<file path="src/rtl/fwd_hazard_ctrl_pkg.sv">
// Shared types for the EX-stage operand forwarding and load-use hazard control.
// Holds mux select encodings and the per-stage destination record.
package fwd_hazard_ctrl_pkg;

   localparam int REG_W = 5;

   localparam logic [1:0] FWD_REGFILE = 2'b00;
   localparam logic [1:0] FWD_EXMEM   = 2'b01;
   localparam logic [1:0] FWD_MEMWB   = 2'b10;

   typedef struct packed {
      logic             valid;
      logic [REG_W-1:0] dest;
      logic             regwrite;
      logic             memread;
   } stage_rec_t;

   // A stage can supply a forwarded value only if it really writes a non-$0 register.
   function automatic logic is_writer(input stage_rec_t r);
      return r.valid && r.regwrite && (r.dest != '0);
   endfunction

endpackage

</file>
<file path="src/rtl/fwd_hazard_ctrl_select.sv">
// Per-operand forward select: youngest producer (EX) beats MEM, otherwise
// the register file supplies the operand.
import fwd_hazard_ctrl_pkg::*;

module fwd_select #(
   parameter int W = REG_W
) (
   input  logic         uses,
   input  logic [W-1:0] src,
   input  logic         ex_wr,
   input  logic [W-1:0] ex_dest,
   input  logic         mem_wr,
   input  logic [W-1:0] mem_dest,
   output logic [1:0]   sel
);

   always_comb begin
      sel = FWD_REGFILE;
      if (uses && ex_wr && (ex_dest == src))
         sel = FWD_EXMEM;
      else if (uses && mem_wr && (mem_dest == src))
         sel = FWD_MEMWB;
   end

endmodule

</file>
<file path="src/rtl/fwd_hazard_ctrl.sv">
// Forwarding and load-use hazard control for the 5-stage pipeline: tracks
// EX/MEM/WB destination records, registers forward selects, stalls on load-use.
import fwd_hazard_ctrl_pkg::*;

module fwd_hazard_ctrl #(
   parameter int REG_ADDR_W = 5,
   parameter int CNT_W      = 16
) (
   input  logic                  clk,
   input  logic                  rst,
   input  logic                  id_valid,
   input  logic [REG_ADDR_W-1:0] id_rs,
   input  logic [REG_ADDR_W-1:0] id_rt,
   input  logic                  id_uses_rs,
   input  logic                  id_uses_rt,
   input  logic [REG_ADDR_W-1:0] id_dest,
   input  logic                  id_regwrite,
   input  logic                  id_memread,
   input  logic                  flush,
   output logic [1:0]            fwd_a_sel,
   output logic [1:0]            fwd_b_sel,
   output logic                  stall,
   output logic                  bubble,
   output logic [CNT_W-1:0]      stall_count
);

   stage_rec_t ex_rec, mem_rec, wb_rec, ex_nxt;
   logic       hazard;
   logic       ex_wr, mem_wr;
   logic [1:0] sel_a_nxt, sel_b_nxt;
   logic       unused_rec;

   function automatic logic [CNT_W-1:0] sat_inc(input logic [CNT_W-1:0] c);
      return (&c) ? c : c + 1'b1;
   endfunction

   assign ex_wr  = is_writer(ex_rec);
   assign mem_wr = is_writer(mem_rec);

   // WB is tracked for pipeline visibility only; no forwarding path reads it.
   assign unused_rec = ^{wb_rec, mem_rec.memread};

   always_comb begin
      hazard = id_valid && ex_rec.valid && ex_rec.memread && (ex_rec.dest != '0) &&
               ((id_uses_rs && (id_rs == ex_rec.dest)) ||
                (id_uses_rt && (id_rt == ex_rec.dest)));
      stall  = hazard && !flush;
      bubble = stall || flush || !id_valid;
   end

   always_comb begin
      ex_nxt          = '0;
      ex_nxt.valid    = !bubble;
      ex_nxt.dest     = id_dest;
      ex_nxt.regwrite = id_regwrite;
      ex_nxt.memread  = id_memread;
   end

   fwd_select #(.W(REG_ADDR_W)) u_sel_a (
      .uses     (id_uses_rs),
      .src      (id_rs),
      .ex_wr    (ex_wr),
      .ex_dest  (ex_rec.dest),
      .mem_wr   (mem_wr),
      .mem_dest (mem_rec.dest),
      .sel      (sel_a_nxt)
   );

   fwd_select #(.W(REG_ADDR_W)) u_sel_b (
      .uses     (id_uses_rt),
      .src      (id_rt),
      .ex_wr    (ex_wr),
      .ex_dest  (ex_rec.dest),
      .mem_wr   (mem_wr),
      .mem_dest (mem_rec.dest),
      .sel      (sel_b_nxt)
   );

   // ID -> EX -> MEM -> WB; MEM and WB keep advancing while ID is stalled.
   always_ff @(posedge clk) begin
      ex_rec    <= ex_nxt;
      mem_rec   <= ex_rec;
      wb_rec    <= mem_rec;
      fwd_a_sel <= bubble ? FWD_REGFILE : sel_a_nxt;
      fwd_b_sel <= bubble ? FWD_REGFILE : sel_b_nxt;
      if (stall)
         stall_count <= sat_inc(stall_count);
      if (rst) begin
         ex_rec.valid  <= 1'b0;
         mem_rec.valid <= 1'b0;
         wb_rec.valid  <= 1'b0;
         fwd_a_sel     <= FWD_REGFILE;
         fwd_b_sel     <= FWD_REGFILE;
         stall_count   <= '0;
      end
   end

endmodule

</file>
<file path="config.mk">
export PLATFORM = asap7
export DESIGN_NAME = fwd_hazard_ctrl
export DESIGN_NICKNAME = d
export VERILOG_FILES = /design/src/rtl/fwd_hazard_ctrl_pkg.sv /design/src/rtl/fwd_hazard_ctrl_select.sv /design/src/rtl/fwd_hazard_ctrl.sv
export SDC_FILE = /design/constraint.sdc
export NUM_CORES = 1
export LEC_CHECK = 0
export BUFFER_PORTS_ARGS = -buffer_cell BUFx2_ASAP7_75t_R
export CORE_MARGIN = 1.2
export CORE_UTILIZATION = 35
export CORNER = TC
export DETAILED_ROUTE_END_ITERATION = 10
export GPL_TIMING_DRIVEN = 0
export SLEW_MARGIN = 20
export SYNTH_ARGS = -nofsm -noshare
export SYNTH_HDL_FRONTEND = slang
export SYNTH_HIERARCHICAL = 1
export SYNTH_MINIMUM_KEEP_SIZE = 0
export SYNTH_SLANG_ARGS = --single-unit
</file>
<file path="constraint.sdc">
# times in ps, capacitances in fF
create_clock -name clk -period 541 [get_ports clk]
set_clock_uncertainty 5 [all_clocks]
set_input_delay 81.15 -clock clk [delete_from_list [all_inputs] [get_ports clk]]
set_output_delay 81.15 -clock clk [all_outputs]
set_load 1 [all_outputs]
</file>
==> results of run 1 <==
## state kept, by name, summed over array words and instances (netlist names)
signal and cells:
ex_rec 8, stall_count 16, fwd_b_sel 2, mem_rec 7
fwd_a_sel 2
## final cells by class
| class | instances | share of cell area |
|---|---|---|
| Tap cell | 68 | 0.0542 |
| Inverter | 49 | 0.0593 |
| Clock buffer | 6 | 0.0155 |
| Timing Repair Buffer | 43 | 0.0856 |
| Clock inverter | 2 | 0.00478 |
| Buffer | 12 | 0.0458 |
| Sequential cell | 35 | 0.279 |
| Multi-Input combinational cell | 134 | 0.456 |
## cell usage in the layout (no fill, tap or decap), types with 4 or more instances in the layout
master	synthesis	routed
AND2x2	10	10
AND3x1	7	7
AND4x1	5	5
AO21x1	5	5
AO31x2	10	10
AOI21x1	4	4
BUFx2	1	49
BUFx6f	6	6
DFFHQNx1	35	35
INVx1	47	47
NAND2x1	4	4
NOR2x1	13	13
OA211x2	7	7
OR2x2	4	4
OR3x1	11	11
OR4x1	8	8
XNOR2x1	4	4
XOR2x2	13	13
## power by group
group / internal (uW) / switching (uW) / total [uW]
logic: 11.3 / 9.96 / 21.3
registers: 76.2 / 1.32 / 77.5
clock network: 19.1 / 29.1 / 48.2
total: 107 / 40.4 / 147
## per-stage QoR
stage                     cell area (um^2)  hold slack (ps)  utilization  cells
after floorplan                       30.7             41.2            -    230
after global placement                35.9             41.7        0.421    341
after detailed placement              35.9             42.9        0.421    341
after CTS                             36.6             15.7        0.429    349
after global routing                  36.6             10.2        0.429    349
final                                 36.6             16.1        0.429    349
## cell families after synthesis
| kind of cell | after synthesis |
|---|---|
| AO/OA/AOI/OAI | 40 |
| flip-flops | 35 |
| XOR/XNOR | 19 |
| buffers and inverters | 61 |
| AND/OR/NAND/NOR | 75 |
## final timing paths
kind	startpoint	end	slack (ps)	cells past startpoint
max	ex_rec[6]	bubble	140	6
min reg2reg	ex_rec[1]	mem_rec[1]	41	1
max reg2reg	ex_rec[4]	stall_count[12]	239	6
min	id_dest[3]	ex_rec[5]	16	1
## per-layer routing
metal / wire length (um) / vias to the layer above / part of all wire / GRT usage
M1: - / 860 / - / -
M2: 247 / 1037 / 0.42 / 0.124
M3: 267 / 98 / 0.45 / 0.102
M4: 42 / 32 / 0.071 / 0.0183
M5: 30 / 2 / 0.051 / 0.0213
M6: 1 / 0 / 0.0017 / 0
M7: 0 / - / 0 / 0
## worst max-delay path, stage by stage, from the launching register on
cell and delay (ps):
DFFHQNx1 70, INVx1 29, OA222x2 41, AOI22x1 38, NOR2x1 28, OR3x1 32
BUFx2 20
## Yosys cell counts
cell type	count	area share
AO21x1	5	0.014
AO22x2	1	0.0047
OA211x2	7	0.027
AOI21x1	4	0.015
AND4x1	5	0.017
OR4x2	3	0.011
AO31x2	10	0.076
BUFx2	1	0.0024
AND5x1	3	0.011
NOR3x1	2	0.010
INVx1	47	0.067
XOR2x2	13	0.068
NOR3x2	2	0.019
OR4x1	8	0.027
OR2x4	1	0.0038
BUFx12f	1	0.0085
XNOR2x1	4	0.023
OR3x1	11	0.031
XNOR2x2	2	0.010
AOI22x1	3	0.014
DFFHQNx1	35	0.33
AO21x2	3	0.010
INVx2	2	0.0038
OA22x2	1	0.0047
OAI21x1	2	0.0076
NAND2x1	4	0.011
AOI211x1	1	0.0057
BUFx3	2	0.0057
AND2x2	10	0.028
OA222x2	3	0.017
BUFx8	1	0.0057
BUFx6f	6	0.028
BUFx4f	1	0.0038
OR5x1	2	0.0076
NOR2x1	13	0.037
OR2x2	4	0.011
AND3x1	7	0.020
==> impl_metrics.ini, run 1 <==
[sta]
period_share = 0.741
tightestPinTransition_ps = 69.7
grt_setup_unrepaired = false
fin_crit_ps = 401
maxSlewViolCount = 0
hold_viol = 0
setup_slack_ps = 140
fmax_mhz = 2490
setup_viol_count_final = 0
slew_headroom = 0.782
tns_ps = 0

[synth]
synth.cell_area_um2 = 30.7
synthDistinctLibCells = 37
synth_comb_area_leader = simple AND/OR/NAND/NOR gates
synthCells = 230
synth_compound_area_frac = 0.196
synth_xor_xnor_area_share = 0.101
synth-seq-area-share = 0.332
ys_seq_elements = 35
synth_adder_area_share = 0
yosysWarnings = 34
synth_simple_gate_area_frac = 0.246
avgSynthCellArea_um2 = 0.134
synth_nets = 253

[cells_and_area]
regArea_um2 = 10.2
fillers = 446
multi_input_area_um2 = 16.7
antenna_cells = 0
area_growth_pct = 19.1
fin_nets = 303
drive_above_1_share = 0.445

[grt]
grt_usage = 0.0542
grt_start_max_net_pins = 13
grt_pass1_wl_um = 953
gr-total-overflow = 0
grt_pass1_vias = 2051

[clock_network]
cts_sinks = 35
cts_tree = built
worstSkewPairLatency_ps = 54
cts_root_buf = BUFx2
numCtsBuffers = 5
cts_resized = 0
path_clk_slew_ps = 37
hold_buffers = 0
cts_setup_buffers = 0
cts_buffer_depth = 2
cts_max_level = 2

[power]
powerDensity_nw_per_um2 = 4020
vdd_ir_drop_max_v = 0.00100
leakage_uw = 0.0323
p_total_uw = 147

[route]
wl_per_cell_um = 1.69
route.detailed.drc = 0
totalWireLength_um = 589
first_iter_violations = 49
vias = 2029
via_per_inst = 5.81
drtPass1Iterations = 4
ant_nets = 0

[worst_setup_path]
cp-start-kind = flop
endpoint_kind = primary output
cp_max_fo = 9
criticalPathCategory = flop to primary output
crit_required_ps = 455
arrival_ps = 315

[floorplan]
start_util = 0.361
ioPinCount = 45
core_um2 = 85.3
die-width_um = 11.8
dieHeight_um = 11.8
fp-row-count = 34
dieArea_um2 = 139

[run_status]
status = complete, no violations

[place]
place_congestion = 0.551
port_buffers = 43
place_ws_ps = 173
dpl.hpwl_um = 476

[worst_hold_path]
hold_path.class = input pin to flop

[run]
cap_viol_max_count = 0
Power figures use the tool's default switching activity.
==> run 2, diff against run 1 <==
==> constraint.sdc (replaced) <==
# times in ps, capacitances in fF
create_clock -name clk -period 420 [get_ports clk]
set_clock_uncertainty 5 [all_clocks]
set_input_delay 63 -clock clk [delete_from_list [all_inputs] [get_ports clk]]
set_output_delay 63 -clock clk [all_outputs]
set_load 1 [all_outputs]
==> impl_metrics.ini, run 2 (synthesis gave the netlist of run 1 again) <==
[run_status]
status = complete, no violations

[clock_network]
cts_setup_buffers = 0
cts_max_level = 2
cts_tree = built
numCtsBuffers = 5
cts_sinks = 35
path_clk_slew_ps = 38
worstSkewPairLatency_ps = 54
cts_root_buf = BUFx2
cts_resized = 0
hold_buffers = 7
cts_buffer_depth = 2

[route]
totalWireLength_um = 595
route.detailed.drc = 0
routed-wl-m3_um = 269
via_per_inst = 5.79
vias = 2060
drtPass1Iterations = 3
ant_nets = 0
wl_per_cell_um = 1.67
first_iter_violations = 60
m2Wirelength_um = 254
wl_m4_um = 39

[power]
powerDensity_nw_per_um2 = 5130
vdd_ir_drop_max_v = 0.00130
leakage_uw = 0.0328

[cells_and_area]
fin_nets = 310
drive_above_1_share = 0.458
regMostFlops = stall_count
largest_reg_flops = 16
fillers = 443
antenna_cells = 0
final_cell_mix = BUFx2, INVx1, DFFHQNx1
area_growth_pct = 20.7
final_common_cell = BUFx2
top_regs = stall_count (16), ex_rec (8), mem_rec (7)

[worst_setup_path]
criticalPathCategory = flop to primary output
endpoint_kind = primary output
cp_max_fo = 9
cp-startpoint = ex_rec[6]
cp-start-kind = flop
crit_required_ps = 352
arrival_ps = 316
regToRegStartpoint = ex_rec[4]

[grt]
grt_pass1_wl_um = 964
grt_usage = 0.0548
gr-total-overflow = 0
grt_pass1_vias = 2074
grt_start_max_net_pins = 13

[worst_hold_path]
min_from = id_dest[3]
hold_path.class = input pin to flop

[floorplan]
dieArea_um2 = 139
fp-row-count = 34
core_um2 = 85.3
start_util = 0.361
die-width_um = 11.8
dieHeight_um = 11.8
ioPinCount = 45

[place]
dpl.hpwl_um = 476
place_congestion = 0.551
port_buffers = 43

[sta]
tns_ps = 0
tightestPinTransition_ps = 70.6
fin_crit_ps = 384
maxSlewViolCount = 0
hold_ws_ps = 14.7
period_share = 0.913
hold_viol = 0
setup_viol_count_final = 0
slew_headroom = 0.779
fmax_mhz = 2610
grt_setup_unrepaired = false

[run]
cap_viol_max_count = 0
run 2: cell count changes in the layout (fill, tap and decap cells not counted):
cell,change
BUFx2,+7
run 2: final timing paths:
kind | end | slack (ps) | cells after the start
hold / removal | ex_rec[5] | 15 | 2
hold reg to reg | mem_rec[1] | 41 | 1
setup / recovery | bubble | 36 | 6
setup reg to reg | stall_count[12] | 117 | 6
run 2: report_power, final:
part / internal (uW) / switching [uW] / leakage (uW)
Sequential: 98.1 / 1.70 / 0.00780
Clock: 24.6 / 37.4 / 0.000853
Combinational: 15.4 / 13.1 / 0.0242
Total: 138 / 52.1 / 0.0328
run 2: per-stage QoR:
step | std cells | power (uW) | area (um^2) | utilization | setup slack (ps)
3_3_place_gp | 341 | 131 | 35.9 | 0.421 | 89.4
6_report | 356 | 190 | 37.1 | 0.435 | 36.4
2_1_floorplan | 230 | 124 | 30.7 | - | 135
5_1_grt | 356 | 197 | 37.1 | 0.435 | 17.9
3_5_place_dp | 341 | 132 | 35.9 | 0.421 | 88.8
4_1_cts | 356 | 192 | 37.1 | 0.435 | 33.5
run 2: routing by layer:
layer / vias to the layer above / share of wire / track usage
M1: 875 / - / -
M2: 1063 / 0.43 / 0.126
M3: 92 / 0.45 / 0.104
M4: 30 / 0.066 / 0.0169
M5: 0 / 0.054 / 0.0213
M6: 0 / 0 / 0
M7: - / 0 / 0
run 2: worst max-delay path, stage by stage (launching register included):
cell and delay (ps):
DFFHQNx1 70, INVx1 29, OA222x2 41, AOI22x1 39
NOR2x1 28, OR3x1 32, BUFx2 20
run 2: layout make-up:
type / instances / area [um^2] / share of cell area
plain buffers: 12 / 1.68 / 0.0452
clock buffers: 6 / 0.569 / 0.0153
clock inverters: 2 / 0.175 / 0.00471
inverters: 49 / 2.17 / 0.0585
multi-input cells: 134 / 16.7 / 0.450
flip-flops and latches: 35 / 10.2 / 0.275
well taps: 68 / 1.98 / 0.0534
repair buffers: 50 / 3.65 / 0.0982
==> run 3, diff against run 2 <==
--- a/config.mk
+++ b/config.mk
@@ -11,9 +11,8 @@
 export CORNER = TC
 export DETAILED_ROUTE_END_ITERATION = 10
 export GPL_TIMING_DRIVEN = 0
+export PLACE_DENSITY_LB_ADDON = 0.12
 export SLEW_MARGIN = 20
 export SYNTH_ARGS = -nofsm -noshare
 export SYNTH_HDL_FRONTEND = slang
-export SYNTH_HIERARCHICAL = 1
-export SYNTH_MINIMUM_KEEP_SIZE = 0
 export SYNTH_SLANG_ARGS = --single-unit
==> impl_metrics.ini, run 3 <==
[synth]
synth-main-ff-cell = DFFHQNx1
synth-seq-area-share = 0.427
yosys-top-cells-count = DFFHQNx1, INVx1, XOR2x2
ys_seq_elements = 35
synth.most_common_cell = DFFHQNx1
async_flop_share = 0
yosysWarnings = 1
avgSynthCellArea_um2 = 0.141
synthDistinctLibCells = 30
synthCells = 169
synth_area_leaders = DFFHQNx1, XOR2x2, INVx1
synth_nets = 192
synth.top_cell.area_share = 0.427
synth.cell_area_um2 = 23.9
synth_area_leader_cell = DFFHQNx1

[power]
leakage_uw = 0.0260
vdd_ir_drop_max_v = 0.00114
p_total_uw = 178
powerDensity_nw_per_um2 = 5950

[sta]
hold_viol = 0
tns_ps = 0
slew_headroom = 0.808
maxSlewViolCount = 0
fin_crit_ps = 373
period_share = 0.889
grt_setup_unrepaired = false
setup_viol_count_final = 0
tightestPinTransition_ps = 61.4
fmax_mhz = 2680

[grt]
grt_pass1_wl_um = 697
grt_usage = 0.0493
grt_pass1_vias = 1528
grt_start_max_net_pins = 11
gr-total-overflow = 0

[worst_setup_path]
arrival_ps = 305
cp-start-kind = flop
cp_max_fo = 6
crit_required_ps = 352
criticalPathCategory = flop to primary output
endpoint_kind = primary output

[clock_network]
cts_root_buf = BUFx2
cts_max_level = 2
cts_setup_buffers = 0
cts_tree = built
path_clk_slew_ps = 33
cts_buffer_depth = 2
cts_sinks = 35
worstSkewPairLatency_ps = 52
numCtsBuffers = 5
cts_resized = 0

[cells_and_area]
largest_reg_flops = 16
final_cell_mix = BUFx2, DFFHQNx1, INVx1
drive_above_1_share = 0.480
fin_nets = 249
fillers = 363
regMostFlops = stall_count
final_common_cell = BUFx2
area_growth_pct = 25.6
top_regs = stall_count (16), ex_rec (8), mem_rec (7)
antenna_cells = 0

[route]
routed-wl-m3_um = 193
route.detailed.drc = 0
wl_per_cell_um = 1.55
ant_nets = 0
vias = 1596
via_per_inst = 5.56
drtPass1Iterations = 2
wl_m4_um = 41
first_iter_violations = 25
m2Wirelength_um = 189
totalWireLength_um = 446

[floorplan]
core_um2 = 66.5
die-width_um = 10.7
fp-row-count = 30
start_util = 0.359
ioPinCount = 45
dieHeight_um = 10.7
dieArea_um2 = 114

[place]
place_congestion = 0.519
dpl.hpwl_um = 356
port_buffers = 43

[worst_hold_path]
hold_path.class = input pin to flop

[run]
cap_viol_max_count = 0

[run_status]
status = complete, no violations
run 3: cell types whose count changed in the layout (fill, tap and decap cells not counted), sizes merged, moves of 4 or more:
cell   before  now
AOI21       4    0
AO31       10    0
OAI21       2    6
INV        51   31
BUF        68   63
AND3        7    3
XOR2       13   19
AND2       10    4
OA21        0    4
XNOR2       6    2
NOR2       13    9
run 3: cell type report:
class,instances,area (um^2),area share
Timing Repair Buffer,50,3.65,0.121
Tap cell,60,1.75,0.0583
Clock buffer,8,0.714,0.0238
Multi-Input combinational cell,98,11.8,0.395
Sequential cell,35,10.2,0.340
Inverter,31,1.40,0.0466
Buffer,5,0.452,0.0151
run 3: worst max-delay path, cell delays in order (launching register included):
cell and delay [ps]:
DFFHQNx1 71, XOR2x2 42, AND5x1 48, AOI22x1 28, NOR2x2 24, OR3x1 21, BUFx2 18
run 3: cells by family (layout without fill, tap and decap cells):
family / after synthesis / in the layout / synth area share
simple gates: 50 / 50 / 0.223
xor+xnor: 21 / 21 / 0.141
compound gates: 27 / 27 / 0.132
buf+inv: 36 / 94 / 0.0775
flops: 35 / 35 / 0.427
run 3: routing by layer:
layer | GRT usage | share of wire
M2 | 0.106 | 0.42
M3 | 0.0883 | 0.43
M4 | 0.0280 | 0.092
M5 | 0.0201 | 0.049
M6 | 0 | 0
M7 | 0 | 0
run 3: path summary, 6_finish.rpt:
kind / startpoint / end / slack [ps] / depth (start not counted)
worst max-delay path: ex_rec[3] / bubble / 47 / 6
worst min-delay path: id_memread / ex_rec[0] / 19 / 2
worst max register to register: ex_rec[6] / stall_count[3] / 71 / 8
worst min register to register: ex_rec[1] / mem_rec[1] / 48 / 1
run 3: what timing repair did:
item	in CTS	in global routing
hold buffers	0	7
setup endpoints to repair	0	0
hold endpoints to repair	0	7
run 3: power breakdown:
part,switching (uW),total (uW),internal (uW),leakage (uW)
sequential,2.32,101,98.2,0.00780
combinational,6.68,18.7,12.0,0.0174
clock,32.5,59.2,26.7,0.000784
total,41.5,178,137,0.0260
run 3: stage by stage:
stage / hold WS (ps) / setup slack (ps) / util / cells / area (um^2)
after floorplan: 44.0 / 90.1 / - / 169 / 23.9
final: 18.9 / 46.8 / 0.451 / 287 / 30.0
after global routing: 15.2 / 30.0 / 0.451 / 287 / 30.0
after detailed placement: 48.0 / 68.7 / 0.433 / 272 / 28.8
after CTS: 1.16 / 41.0 / 0.444 / 280 / 29.5
after global placement: 47.4 / 69.8 / 0.433 / 272 / 28.8
